### src/rtl/mem_stage_ctrl.sv
`default_nettype none
// ============================================================================
// Module   : mem_stage_ctrl
// Purpose  : Memory-stage sequencer for the SEQ Y86-64 datapath. Decodes the
//            access type from icode, issues a single one-cycle read or write
//            to the registered data memory, and captures valM and the memory
//            error. It reports a one-cycle done pulse and the stage status.
// Ports    : clk, rst_n             - clock / async active-low reset
//            start                  - request pulse (accepted only in IDLE)
//            icode, valE, valA, valP- decode/execute results
//            mem_addr/read/write/wdata - data memory request (registered)
//            mem_rdata, mem_err     - data memory registered response
//            valM, busy, done, stat - results to the SEQ controller
// Revision : 1.0 - initial release
// ============================================================================
module mem_stage_ctrl #(
  parameter int unsigned    W          = 64,
  parameter logic [W-1:0]   ADDR_LIMIT = W'(8191)
) (
  input  logic         clk,
  input  logic         rst_n,
  input  logic         start,
  input  logic [3:0]   icode,
  input  logic [W-1:0] valE,
  input  logic [W-1:0] valA,
  input  logic [W-1:0] valP,
  output logic [W-1:0] mem_addr,
  output logic         mem_read,
  output logic         mem_write,
  output logic [W-1:0] mem_wdata,
  input  logic [W-1:0] mem_rdata,
  input  logic         mem_err,
  output logic [W-1:0] valM,
  output logic         busy,
  output logic         done,
  output logic [1:0]   stat
);

  localparam logic [1:0] c_STAT_AOK = 2'd0;
  localparam logic [1:0] c_STAT_HLT = 2'd1;
  localparam logic [1:0] c_STAT_ADR = 2'd2;
  localparam logic [1:0] c_STAT_INS = 2'd3;

  typedef enum logic [1:0] {
    S_IDLE   = 2'd0,
    S_ACCESS = 2'd1,
    S_WAIT   = 2'd2,
    S_DONE   = 2'd3
  } state_t;

  state_t r_state;
  logic   r_isRead;   // remembers whether the in-flight access is a read

  logic         w_isRead;
  logic         w_isWrite;
  logic [W-1:0] w_addr;
  logic [W-1:0] w_wdata;
  logic [1:0]   w_stat;
  logic         w_inRange;

  // Access decode from the instruction code.
  always_comb begin
    w_isRead  = 1'b0;
    w_isWrite = 1'b0;
    w_addr    = valE;
    w_wdata   = valA;
    w_stat    = c_STAT_AOK;
    case (icode)
      4'h5: w_isRead = 1'b1;                          // mrmovq
      4'h9, 4'hB: begin                               // ret, popq
        w_isRead = 1'b1;
        w_addr   = valA;
      end
      4'h4, 4'hA: w_isWrite = 1'b1;                   // rmmovq, pushq
      4'h8: begin                                     // call
        w_isWrite = 1'b1;
        w_wdata   = valP;
      end
      4'h0: w_stat = c_STAT_HLT;
      4'h1, 4'h2, 4'h3, 4'h6, 4'h7: w_stat = c_STAT_AOK;
      default: w_stat = c_STAT_INS;
    endcase
  end

  assign w_inRange = (w_addr <= ADDR_LIMIT);

  always_ff @(posedge clk or negedge rst_n) begin
    if (!rst_n) begin
      r_state   <= S_IDLE;
      r_isRead  <= 1'b0;
      mem_addr  <= '0;
      mem_read  <= 1'b0;
      mem_write <= 1'b0;
      mem_wdata <= '0;
      valM      <= '0;
      busy      <= 1'b0;
      done      <= 1'b0;
      stat      <= c_STAT_AOK;
    end else begin
      case (r_state)
        S_IDLE: begin
          if (start) begin
            if ((w_isRead || w_isWrite) && w_inRange) begin
              r_state   <= S_ACCESS;
              r_isRead  <= w_isRead;
              mem_read  <= w_isRead;
              mem_write <= w_isWrite;
              mem_addr  <= w_addr;
              mem_wdata <= w_isWrite ? w_wdata : '0;
              busy      <= 1'b1;
            end else begin
              // Non-access or out-of-range access: finish without touching
              // memory. Neither case produces a valid read value.
              r_state <= S_DONE;
              done    <= 1'b1;
              valM    <= '0;
              stat    <= (w_isRead || w_isWrite) ? c_STAT_ADR : w_stat;
            end
          end
        end
        S_ACCESS: begin
          // Enables are a single-cycle strobe; address/data stay put.
          mem_read  <= 1'b0;
          mem_write <= 1'b0;
          r_state   <= S_WAIT;
        end
        S_WAIT: begin
          // Memory response registered on the previous edge is valid now.
          stat    <= mem_err ? c_STAT_ADR : c_STAT_AOK;
          valM    <= (r_isRead && !mem_err) ? mem_rdata : '0;
          busy    <= 1'b0;
          done    <= 1'b1;
          r_state <= S_DONE;
        end
        S_DONE: begin
          done    <= 1'b0;
          r_state <= S_IDLE;
        end
        default: r_state <= S_IDLE;
      endcase
    end
  end

endmodule
`default_nettype wire

### config.mk
export PLATFORM = ihp-sg13g2
export DESIGN_NAME = mem_stage_ctrl
export DESIGN_NICKNAME = d
export VERILOG_FILES = /design/src/rtl/mem_stage_ctrl.sv
export SDC_FILE = /design/constraint.sdc
export NUM_CORES = 1
export LEC_CHECK = 0
export BUFFER_PORTS_ARGS = -buffer_cell sg13g2_buf_2
export CAP_MARGIN = 20
export CORE_MARGIN = 20
export CORE_UTILIZATION = 25
export CTS_BUF_LIST = sg13g2_buf_16
export CTS_CLUSTER_DIAMETER = 200
export DETAILED_ROUTE_END_ITERATION = 7
export PLACE_DENSITY = 0.55
export SETUP_SLACK_MARGIN = 0.5
export SLEW_MARGIN = 10
export SYNTH_ARGS = -nofsm -noshare
export SYNTH_HDL_FRONTEND = slang
export SYNTH_SLANG_ARGS = --single-unit
### constraint.sdc
create_clock -name clk -period 4.1 [get_ports clk]
set_input_delay 0.41 -clock clk [delete_from_list [all_inputs] [get_ports clk]]
set_output_delay 0.41 -clock clk [all_outputs]
set_load 0.05 [all_outputs]
-- Yosys cells after proc, flatten, opt, wreduce, memory -nomap -nowiden
Index checks and enable logic that the tools add are counted.
- output and inout bits: 198
- register bits: 201
- bits of input ports: 264
- word-level logic and storage cells: 76
- reduce and logical (&&, ||, !) cells: 18
- order comparisons: 1
- muxes and demuxes: 30
- equal/unequal tests: 17
- operators with widths (operator ; count):
    two-way mux 64 bit ; 6
    one-hot mux 64 bit (2 select lines) ; 1
    <= comparator 64 x 13 -> 1 bit (second input constant) ; 1
    == test 4 x 3 -> 1 bit (second input constant) ; 4
    == test 4 bit (second input constant) ; 4
    AND reduction 3 bit ; 5
    two-way mux 2 bit ; 6
    OR reduction 11 bit ; 1
    two-way mux 1 bit ; 10
    == test 4 x 2 -> 1 bit (second input constant) ; 2
    one-hot mux 2 bit (2 select lines) ; 2
    one-hot mux 2 bit (4 select lines) ; 1
    inequality test 2 bit (second input constant) ; 3
    one-hot mux 1 bit (2 select lines) ; 3
    OR reduction 3 bit ; 2
    == test 2 bit (second input constant) ; 2
    == test 4 x 1 -> 1 bit (second input constant) ; 1
    zero test 4 bit ; 1
    nonzero test 2 bit ; 2
    one-hot mux 1 bit (3 select lines) ; 1
    nonzero test 3 bit ; 1
    == test 2 x 1 -> 1 bit (second input constant) ; 1
    logical AND 1 bit ; 2
    zero test 2 bit ; 1
    other kinds (3) ; 3

-- Longest topological paths before layout
Gate-level depths: netlist (run 1).
- word-level depth: 8
- gate-level depth with buffers: 11
- gate-level depth less buffers: 6

-- Least setup slack after synthesis (run 1)
OpenSTA, ideal clock, no wires.
- path type: input port to flip-flop
- start point: input icode[2]
- end point: register valM[39]
- path slack: 2.442 ns
- required time: 3.982 ns
- stages on the path: 11
- library setup time: 0.118 ns
- arrival: 1.540 ns
- buffers on the path: 5
- path through: buf_4 nand3b_1 buf_4 nor4_2 a22oi_1 nor4_2 nand2b_1 buf_8 buf_16 buf_8 a21o_1
- word-level cells in the longest chain between the ends: 7
- elaborated cells on any way between the ends: 17
- classes of those cells: order compare: 1; eq/ne: 7; mux: 3; reduce/logical: 6
- RTL lines (item ; RTL line ; source):
    start, declared ; 23 ; input logic [3:0] icode,
    == test 4 bit / == test 4 x 3 -> 1 bit (equally long branches) ; 68 ; case (icode)
    OR reduction 2 bit / OR reduction 3 bit (equally long branches) ; - ;
    two-way mux 64 bit / two-way mux 1 bit (equally long branches) ; 68 ;
    <= comparator 64 x 13 -> 1 bit / logical OR 1 bit (equally long branches) ; 85, 103 ;
    logical AND 1 bit (*) ; 103 ; if ((w_isRead || w_isWrite) && w_inRange) begin
    inequality test 2 bit (no line) (*) ; - ;
    AND reduction 3 bit (no line) (*) ; - ;
    end signal, assigned ; 130 ; valM <= (r_isRead && !mem_err) ? mem_rdata : '0;
    end, declared ; 33 ; output logic [W-1:0] valM,
Every way passes the cells marked *; elsewhere a longest branch is shown, timed or not.
A chain may end at the register's enable or synchronous reset.

-- Worst setup path after layout (run 1)
- start point: input icode[2]
- end point: register valM[47]
Same word-level chain as after synthesis.

==> results of run 1 <==
==> worst max-delay path: cells and delay by family <==
family	cells	cell delay, ns
buffers and inverters	5	0.79
and+or+nand+nor	4	1.23
AOI/OAI and AO/OA	2	0.39
==> cells by family (layout without fill, tap and decap cells) <==
group | count (synthesis) | count (layout)
muxes | 94 | 94
AOI/OAI and AO/OA | 145 | 145
DFF | 201 | 201
buffers and inverters | 63 | 604
and+or+nand+nor | 306 | 306
==> layer usage <==
| metal | GRT usage [%] | routed length, um |
|---|---|---|
| Metal2 | 17.5 | 26400 |
| Metal3 | 12.5 | 24100 |
| Metal4 | 0.183 | 947 |
| Metal5 | 0 | 0 |
==> flip-flops by register name, indices dropped and copies added (netlist names), 2 cells and up <==
signal and count:
valM 64, stat 2, mem_addr 64, mem_wdata 64, r_state 2
==> cell type report <==
type | count | area, um^2 | share of cell area (%)
inverters | 7 | 38.1 | 0.171
repair buffers | 562 | 4920 | 22.1
multi-input cells | 545 | 5910 | 26.6
clock buffers | 34 | 1540 | 6.93
flip-flops and latches | 201 | 9850 | 44.2
clock inverters | 1 | 5.44 | 0.0244
==> cell usage after synthesis, drive strengths merged <==
cell type  instances
a21o              65
a21oi              6
a22oi              5
and2             118
and4               4
buf               56
dfrbpq           201
inv                7
mux2              94
nand2            137
nand2b             4
nand3b             1
nor2               8
nor3               1
nor4              23
o21ai             69
or2                1
or3                2
or4                7
==> through the flow <==
| stage | std cells | util [%] |
|---|---|---|
| final | 1350 | 34.2 |
| after global routing | 1350 | 34.2 |
| after global placement | 1315 | 31.9 |
| after floorplan | 809 | - |
| after CTS | 1350 | 34.2 |
| after detailed placement | 1315 | 31.9 |
==> final timing paths <==
check / start / end / slack, ns / cells after the start
max in group asynchronous: rst_n / mem_wdata[22] / 2.70 / 5
max reg2reg: r_state[1] / valM[51] / 2.25 / 7
min: mem_addr[56] / mem_addr[56] / 0.27 / 1
min reg2reg: mem_addr[56] / mem_addr[56] / 0.27 / 1
min in group asynchronous: rst_n / mem_addr[58] / 0.44 / 1
max: icode[2] / valM[47] / 1.41 / 11
==> power groups by stage <==
stage	logic, mW	clock network, mW	registers [mW]
2_1_floorplan	0.244	0	2.73
3_3_place_gp	0.344	0	2.72
3_5_place_dp	0.348	0	2.72
4_1_cts	0.349	1.84	2.70
5_1_grt	0.378	1.92	2.70
6_report	0.344	1.81	2.70
==> placed cells by master, fill, tap and decap left out <==
cell      instances
a22oi_1           5
nor4_2            2
buf_16           34
or2_1             1
buf_1            98
mux2_1           94
nor4_1           21
dfrbpq_1        201
inv_1             8
buf_2           464
or4_1             7
nor3_1            1
and4_1            4
o21ai_1          69
a21o_1           65
or3_1             2
nand2_1         137
nand3b_1          1
nor2_1            8
and2_1          118
nand2b_1          4
a21oi_1           6
==> impl_results.rst, run 1 <==
.. list-table::
   :header-rows: 1

   * - Metric
     - Value
   * - Data required time of the critical path
     - about 4.2 ns
   * - Number of top-level pins
     - between 400 and 500
   * - DR DRC count
     - 0
   * - Root cell of the clock tree
     - buf_16
   * - Minimum setup slack in the final design
     - approximately 1.4 ns
   * - Startpoint types
     - input pin
   * - Ant. Diodes
     - 0
   * - Largest fanout on the critical path
     - 8
   * - Series of cell instances along the critical path
     - buf_2 -> nand3b_1 -> nor4_1 -> a22oi_1 -> nor4_2 -> nand2b_1 -> buf_1 -> buf_2 -> buf_1 -> buf_1 -> a21o_1
   * - Period minus WS final
     - roughly 2.7 ns
   * - Fraction of synthesized cell area taken by the top area cell type
     - 59.5%
   * - Post-synth net total
     - roughly 1,100
   * - Final HPWL from detailed placement
     - roughly 43,000 um
   * - Worst clock skew
     - around 0.0075 ns
   * - Setup Buffers After CTS
     - 0
   * - Post-layout total power
     - between 4 and 5 mW
   * - Average cell area after synthesis
     - approximately 20 um^2
   * - Number of detailed-route iterations in the first pass
     - 4
   * - Fin crit share
     - approximately two thirds
   * - Initial Util
     - approximately a quarter
   * - Post-synthesis compound-gate area fraction
     - a little under a tenth
   * - Area fraction in and, or, nand and nor cells after synthesis
     - about 16%
   * - Switching power summed over all nets
     - 0.819 mW
   * - Wire length reported by the detailed router
     - 51,400 um
   * - Cell types occupying the most area after synthesis
     - dfrbpq_1, mux2_1, and2_1
   * - Timing-limited maximum frequency
     - approximately 370 MHz
   * - Total CTS buffers
     - 31
   * - Leakage dissipation
     - between 2000 and 3000 nW
   * - Filler cells
     - 4,217
   * - Standard-cell rows
     - 67
   * - Antenna violations before repair
     - 0
   * - Main combinational cell family by area after synthesis
     - simple AND/OR/NAND/NOR gates
   * - Height of the chip
     - just under 300 um
   * - Hold slack
     - about 0.27 ns
   * - Count of warnings emitted by yosys
     - 1
   * - Clock network fraction of design power
     - between 30% and 40%
   * - IO Port Bufs
     - between 400 and 500
   * - Total global routing overflow
     - 0
   * - Cell area after technology mapping
     - roughly 17,000 um^2
   * - Critical path class
     - in -> reg
   * - Xor-xnor portion of the synthesized cell area
     - 0%
   * - Number of hold violations in the final report
     - 0
   * - 1st-iter DRT viols
     - about 310
   * - Pwr dens
     - 218 nW/um^2
   * - Final sum of negative setup slack
     - 0 ns
   * - Largest incremental delay on the critical path
     - about 0.47 ns
   * - Tap Count
     - 0
   * - Remaining max-slew budget at the tightest pin
     - 73.2%
   * - CTS tree
     - done
   * - Cell with the largest stage delay on the worst path
     - nor4_1
   * - Sinks on the clock net
     - about 200
   * - Arrival @ worst endpoint
     - approximately 2.8 ns
   * - Cell Int Power
     - 4.03 mW
   * - Via count of the first global-routing pass
     - 8,583
   * - Number of vias after detailed routing
     - about 7,700
   * - Area added between synthesis and finish
     - 34.5%
   * - Run status
     - completed
   * - Setup repair after global routing missed its margin
     - no
   * - H-Tree Level Count
     - 2
   * - WL per Instance
     - roughly 38 um
   * - DP Area
     - 20,700 um^2
   * - Resized Gates After CTS
     - 0
   * - Class of the tightest hold or removal check
     - reg -> reg
   * - Worst Max-Slew Pin Slew
     - 0.672 ns
   * - Critical Path Most Common Cell
     - buf_1
   * - Later-pin clock latency in the skew report
     - 0.25 ns
   * - Dominant cell type by area after synthesis
     - dfrbpq_1
   * - Final count of pins violating max slew
     - 0
   * - Mux cell area share after synthesis
     - 10.3%
   * - Max-fanout violation count
     - 0
   * - Horizontal die dimension
     - approximately 300 um
   * - Via/cell ratio
     - ~5.7
   * - Area of the die
     - between 80,000 and 90,000 um^2
   * - Max-capacitance violation count
     - 0
   * - Final layout net count
     - 1,612
   * - Final GP Congestion
     - roughly 0.63
   * - First-pass GRT wire length
     - between 70,000 and 80,000 um
   * - Hold-fix buffers, CTS
     - 0
   * - Clock Tree Buf Depth
     - 3
   * - Power share of the sequential group
     - between 50% and 60%
   * - Proportion of total power due to net switching
     - around 17%
   * - Final antenna-violating net count
     - 0
   * - Crit path capture type
     - flop
   * - Worst slack at placement
     - approximately 1.1 ns
   * - Distinct cell type count after synthesis
     - 24
   * - Sequential share of the synthesized area
     - between 50% and 60%
   * - Setup violation total in the final timing report
     - 0
   * - Std-Cell Core Area
     - around 65,000 um^2
   * - Instance count of the mapped netlist
     - ~800
   * - Combinational share of power
     - under 10%
   * - Final standard cell area without fillers
     - 22,300 um^2
   * - Global-route usage over all layers
     - 7.43%
   * - Largest net degree at the start of global routing
     - 9
   * - Clk slew on worst S/H paths
     - 0.02 ns
   * - IR drop worst, VDD
     - around 2.8 mV
   * - Number of register bits inferred by synthesis
     - approximately 200
   * - Fraction of layout cells with a size suffix above 1
     - 37.0%
Power figures use the tool's default switching activity.
==> run 2: changes to the inputs <==
- clock period: 4.1 -> 2.7 ns (I/O delays scaled with it)
==> run 2 against run 1 <==
Against the previous run:
- clock skew fell by 0.0024 ns
- die area did not move
- non-clock buffer count rose by 14
- clock-buffer cell count did not move
- largest cell class unchanged
==> impl_results.rst, run 2 (synthesized netlist as in run 1, its figures left out) <==
.. list-table::
   :header-rows: 1

   * - Metric
     - Value
   * - Total global routing overflow
     - 0 (unchanged)
   * - Clk slew on worst S/H paths
     - 0.03 ns (was 0.02 ns)
   * - Crit path capture type
     - flop (unchanged)
   * - Final GP Congestion
     - 0.622 (was 0.625)
   * - Root cell of the clock tree
     - buf_16 (unchanged)
   * - Number of hold violations in the final report
     - 0 (unchanged)
   * - Area of the die
     - 88,400 um^2 (unchanged)
   * - Height of the chip
     - 297 um (unchanged)
   * - Final antenna-violating net count
     - 0 (unchanged)
   * - Pwr dens
     - 330 nW/um^2 (was 218 nW/um^2)
   * - Filler cells
     - 4,178 (was 4,217)
   * - Worst Max-Slew Pin Slew
     - 0.484 ns (was 0.672 ns)
   * - 1st-iter DRT viols
     - 340 (was 306)
   * - Post-layout total power
     - 7.41 mW (was 4.85 mW)
   * - Remaining max-slew budget at the tightest pin
     - 80.7% (was 73.2%)
   * - Setup repair after global routing missed its margin
     - no (unchanged)
   * - Fraction of layout cells with a size suffix above 1
     - 37.6% (was 37.0%)
   * - IO Port Bufs
     - 461 (unchanged)
   * - Max-fanout violation count
     - 0 (unchanged)
   * - Data required time of the critical path
     - 2.83 ns (was 4.23 ns)
   * - Total CTS buffers
     - 31 (unchanged)
   * - WL per Instance
     - 38.1 um (about the same)
   * - Fin crit share
     - 74.2%
   * - Number of top-level pins
     - 462 (unchanged)
   * - Arrival @ worst endpoint
     - 2.13 ns (was 2.82 ns)
   * - Hold-fix buffers, CTS
     - 0 (unchanged)
   * - Via count of the first global-routing pass
     - 8,773 (was 8,583)
   * - Resized Gates After CTS
     - 0 (unchanged)
   * - Wire length reported by the detailed router
     - 51,900 um (was 51,400 um)
   * - Period minus WS final
     - roughly 2 ns
   * - Area added between synthesis and finish
     - 35.6% (was 34.5%)
   * - Via/cell ratio
     - 5.72 (was 5.70)
   * - Ant. Diodes
     - 0 (unchanged)
   * - Max-capacitance violation count
     - 0 (unchanged)
   * - Commonest non-fill, non-tap cells in the layout
     - buf_2, dfrbpq_1, nand2_1 (unchanged)
   * - Critical path class
     - in -> reg (unchanged)
   * - Most common cell after layout, fill and taps aside
     - buf_2 (unchanged)
   * - Sinks on the clock net
     - 201 (unchanged)
   * - Final layout net count
     - 1,626 (was 1,612)
   * - Standard-cell rows
     - 67 (unchanged)
   * - Final HPWL from detailed placement
     - 44,200 um (was 43,400 um)
   * - Clock Tree Buf Depth
     - 3 (unchanged)
   * - Number of detailed-route iterations in the first pass
     - 4 (unchanged)
   * - IR drop worst, VDD
     - 5.14 mV (was 2.82 mV)
   * - Largest net degree at the start of global routing
     - 9 (unchanged)
   * - Startpoint types
     - input pin (unchanged)
   * - Later-pin clock latency in the skew report
     - 0.25 ns (about the same)
   * - DR DRC count
     - 0 (unchanged)
   * - Antenna violations before repair
     - 0 (unchanged)
   * - Std-Cell Core Area
     - 65,000 um^2 (unchanged)
   * - Timing-limited maximum frequency
     - about 500 MHz
   * - Final count of pins violating max slew
     - 0 (unchanged)
   * - First-pass GRT wire length
     - 73,200 um (was 72,800 um)
   * - Setup Buffers After CTS
     - 0 (unchanged)
   * - Worst clock skew
     - 0.00507 ns (was 0.00748 ns)
   * - Initial Util
     - 25.5% (unchanged)
   * - Class of the tightest hold or removal check
     - in -> reg (was reg -> reg)
   * - Largest fanout on the critical path
     - 8 (unchanged)
   * - Tap Count
     - 0 (unchanged)
   * - Run status
     - completed (unchanged)
   * - H-Tree Level Count
     - 2 (unchanged)
   * - Number of vias after detailed routing
     - 7,798 (was 7,699)
   * - Post-Route Utilization
     - 34.5% (was 34.2%)
   * - Final sum of negative setup slack
     - 0 ns (unchanged)
   * - Horizontal die dimension
     - 297 um (unchanged)
   * - CTS tree
     - done (unchanged)
   * - Setup slack on the worst flop-to-flop path
     - 1.19 ns (was 2.25 ns)
   * - Leakage dissipation
     - 2810 nW (was 2820 nW)
   * - Setup violation total in the final timing report
     - 0 (unchanged)
   * - Global-route usage over all layers
     - 7.49% (was 7.43%)
   * - Biggest regs
     - mem_addr: 64 flops, mem_wdata: 64 flops, valM: 64 flops (unchanged)
-- run 2: cell count changes in the layout (fill, tap and decap cells not counted) --
cell / change
buf_2: +6
buf_4: +5
buf_8: +2
buf_1: +1
-- run 2: path summary, 6_finish.rpt --
path	from	endpoint	cells past startpoint
min	mem_rdata[51]	valM[51]	3
max	icode[2]	mem_wdata[16]	10
min in group asynchronous	rst_n	valM[26]	2
max in group asynchronous	rst_n	valM[43]	4
max reg2reg	r_state[1]	valM[61]	6
min reg2reg	mem_addr[29]	mem_addr[29]	1
-- run 2: report_power, final --
group          internal, mW  total (mW)  switching, mW
Sequential             4.08        4.10         0.0220
Clock                  1.83        2.74          0.911
Combinational         0.247       0.567          0.320
-- run 2: critical path: stages --
cell      delay (ns)
buf_2           0.08
nand3b_1        0.43
nor4_1          0.27
a22oi_1         0.22
or4_1           0.35
buf_4           0.15
buf_1           0.12
buf_1           0.13
nand2_1         0.07
o21ai_1         0.04
-- run 2: cell type report --
cell class / instances / area [um^2] / share of cell area [%]
multi-input combinational: 545 / 5910 / 26.3
clock inverter: 1 / 5.44 / 0.0242
timing repair buffer: 576 / 5100 / 22.7
inverter: 7 / 38.1 / 0.170
clock buffer: 34 / 1540 / 6.87
sequential: 201 / 9850 / 43.9
-- run 2: metrics by stage --
stage	setup slack (ns)	hold WS, ns	instance area (um^2)	instances
6_report	0.697	0.243	22400	1364
5_1_grt	0.506	0.195	22400	1364
4_1_cts	0.663	0.192	22400	1364
3_5_place_dp	0.370	0.265	20900	1329
3_3_place_gp	0.508	0.263	20900	1329
2_1_floorplan	1.18	0.263	16600	809
-- run 2: metal layers --
| metal | GRT usage (%) | part of all wire, % | routed length [um] |
|---|---|---|---|
| Metal4 | 0.0193 | 1.8 | 927 |
| Metal3 | 12.7 | 47 | 24300 |
| Metal5 | 0 | 0 | 0 |
| Metal2 | 17.7 | 51 | 26700 |
==> run 3: changes to the inputs <==
- clock period: 2.7 -> 1.94 ns (I/O delays scaled with it)
==> run 3 against run 2 <==
Against the previous run:
- die area unchanged
- utilization rose by 1.6 points
- critical path depth did not move
- first-iteration DRC count down 19%
- combinational power grew 96%
- clock skew grew 0.0023 ns
- largest cell class unchanged
==> impl_results.rst, run 3 (synthesized netlist as in run 1, its figures left out) <==
.. list-table::
   :header-rows: 1

   * - Metric
     - Value
   * - Arrival @ worst endpoint
     - 1.52 ns (was 2.13 ns)
   * - Max-fanout violation count
     - 0 (unchanged)
   * - Fin crit share
     - between 70% and 80%
   * - Max-capacitance violation count
     - 0 (unchanged)
   * - Timing-limited maximum frequency
     - 718 MHz
   * - IO Port Bufs
     - 461 (unchanged)
   * - Final GP Congestion
     - 0.620 (was 0.622)
   * - H-Tree Level Count
     - 2 (unchanged)
   * - IR drop worst, VDD
     - 7.83 mV (was 5.14 mV)
   * - Via/cell ratio
     - 5.69 (was 5.72)
   * - Via count of the first global-routing pass
     - 8,713 (was 8,773)
   * - Worst clock skew
     - 0.00735 ns (was 0.00507 ns)
   * - Startpoint types
     - input pin (unchanged)
   * - First-pass GRT wire length
     - 72,900 um (was 73,200 um)
   * - Data required time of the critical path
     - 2.07 ns (was 2.83 ns)
   * - CTS tree
     - done (unchanged)
   * - Final count of pins violating max slew
     - 0 (unchanged)
   * - Largest fanout on the critical path
     - 6 (was 8)
   * - Global-route usage over all layers
     - 7.42% (was 7.49%)
   * - Commonest non-fill, non-tap cells in the layout
     - buf_2, dfrbpq_1, nand2_1 (unchanged)
   * - Final antenna-violating net count
     - 0 (unchanged)
   * - Biggest regs
     - mem_addr: 64 flops, mem_wdata: 64 flops, valM: 64 flops (unchanged)
   * - Area of the die
     - 88,400 um^2 (unchanged)
   * - Number of top-level pins
     - 462 (unchanged)
   * - Largest net degree at the start of global routing
     - 9 (unchanged)
   * - Crit path capture type
     - flop (unchanged)
   * - Run status
     - completed (unchanged)
   * - Pwr dens
     - 452 nW/um^2 (was 330 nW/um^2)
   * - Number of hold violations in the final report
     - 0 (unchanged)
   * - Hold slack
     - 0.165 ns (was 0.243 ns)
   * - Root cell of the clock tree
     - buf_16 (unchanged)
   * - Final standard cell area without fillers
     - 23,500 um^2 (was 22,400 um^2)
   * - Horizontal die dimension
     - 297 um (unchanged)
   * - Setup repair after global routing missed its margin
     - yes (was no)
   * - Most common cell after layout, fill and taps aside
     - buf_2 (unchanged)
   * - Final layout net count
     - 1,662 (was 1,626)
   * - Period minus WS final
     - roughly 1.4 ns
   * - WL per Instance
     - 36.9 um (was 38.1 um)
   * - Area added between synthesis and finish
     - 42.1% (was 35.6%)
   * - Tap Count
     - 0 (unchanged)
   * - Number of vias after detailed routing
     - 7,968 (was 7,798)
   * - Sinks on the clock net
     - 201 (unchanged)
   * - Remaining max-slew budget at the tightest pin
     - 80.3% (was 80.7%)
   * - Total CTS buffers
     - 31 (unchanged)
   * - Fraction of layout cells with a size suffix above 1
     - 41.5% (was 37.6%)
   * - Clock Tree Buf Depth
     - 3 (unchanged)
   * - Post-layout total power
     - 10.6 mW (was 7.41 mW)
   * - DP Area
     - 21,600 um^2 (was 20,900 um^2)
   * - Setup violation total in the final timing report
     - 0 (unchanged)
   * - Final HPWL from detailed placement
     - 44,100 um (was 44,200 um)
   * - Critical path class
     - in -> reg (unchanged)
   * - Leakage dissipation
     - 2770 nW (was 2810 nW)
   * - Std-Cell Core Area
     - 65,000 um^2 (unchanged)
   * - Number of detailed-route iterations in the first pass
     - 4 (unchanged)
   * - Later-pin clock latency in the skew report
     - 0.25 ns (about the same)
   * - Antenna violations before repair
     - 0 (unchanged)
   * - Class of the tightest hold or removal check
     - in -> reg (unchanged)
   * - Ant. Diodes
     - 0 (unchanged)
   * - Initial Util
     - 25.5% (unchanged)
   * - Total global routing overflow
     - 0 (unchanged)
   * - Standard-cell rows
     - 67 (unchanged)
   * - Wire length reported by the detailed router
     - 51,700 um (was 51,900 um)
   * - DR DRC count
     - 0 (unchanged)
   * - Height of the chip
     - 297 um (unchanged)
   * - Worst Max-Slew Pin Slew
     - 0.494 ns (was 0.484 ns)
   * - 1st-iter DRT viols
     - 275 (was 340)
   * - Clk slew on worst S/H paths
     - 0.03 ns (about the same)
[run 3: critical path, stage by stage]
cell and delay (ns):
buf_2 0.07, or4_1 0.26, nor4_2 0.14, a22oi_1 0.08, buf_4 0.10, nor4_2 0.17, nand2b_2 0.15, buf_8 0.10
buf_4 0.11, mux2_1 0.15
[run 3: metrics by stage]
step,cells,TNS (ns),worst slack (ns),util [%]
after floorplan,809,0,0.522,-
after global routing,1400,0,0.455,36.2
after global placement,1355,0,0.0394,33.2
after CTS,1393,0,0.500,35.6
final,1400,0,0.548,36.2
after detailed placement,1355,-0.703,-0.0274,33.2
[run 3: routing by layer]
metal | GRT usage [%] | vias up | wire (um) | part of all wire [%]
Metal1 | - | 4096 | - | -
Metal2 | 17.9 | 3771 | 27100 | 52
Metal3 | 12.3 | 101 | 23600 | 46
Metal4 | 0 | 0 | 954 | 1.8
Metal5 | 0 | - | 0 | 0
[run 3: repair_timing]
item | CTS | global route
cloned | 0 | 0
pin swaps | 0 | 42
setup buffers | 3 | 7
setup endpoints to repair | 199 | 193
gates resized for setup | 4 | 28
hold buffers | 0 | 0
[run 3: power by group]
| group | total [mW] | switching [mW] | internal, mW |
|---|---|---|---|
| registers | 5.70 | 0.0310 | 5.67 |
| logic | 1.11 | 0.502 | 0.609 |
| clock network | 3.81 | 1.26 | 2.55 |
| total | 10.6 | 1.79 | 8.83 |
[run 3: worst paths after layout]
path	start	end	slack, ns	depth (start not counted)
worst max-delay path	valA[56]	stat[1]	0.55	10
worst min-delay path	mem_rdata[16]	valM[16]	0.17	3
worst max register to register	r_state[1]	valM[59]	0.62	7
worst min register to register	mem_addr[52]	mem_addr[52]	0.27	1
max in group asynchronous	rst_n	mem_wdata[50]	1.06	4
min in group asynchronous	rst_n	mem_addr[29]	0.36	2
[run 3: cell type report]
class	count	area (um^2)
fillers	4122	41500
clock inverters	1	5.44
flip-flops and latches	201	9850
repair buffers	612	6060
clock buffers	34	1540
multi-input cells	545	6030
inverters	7	38.1
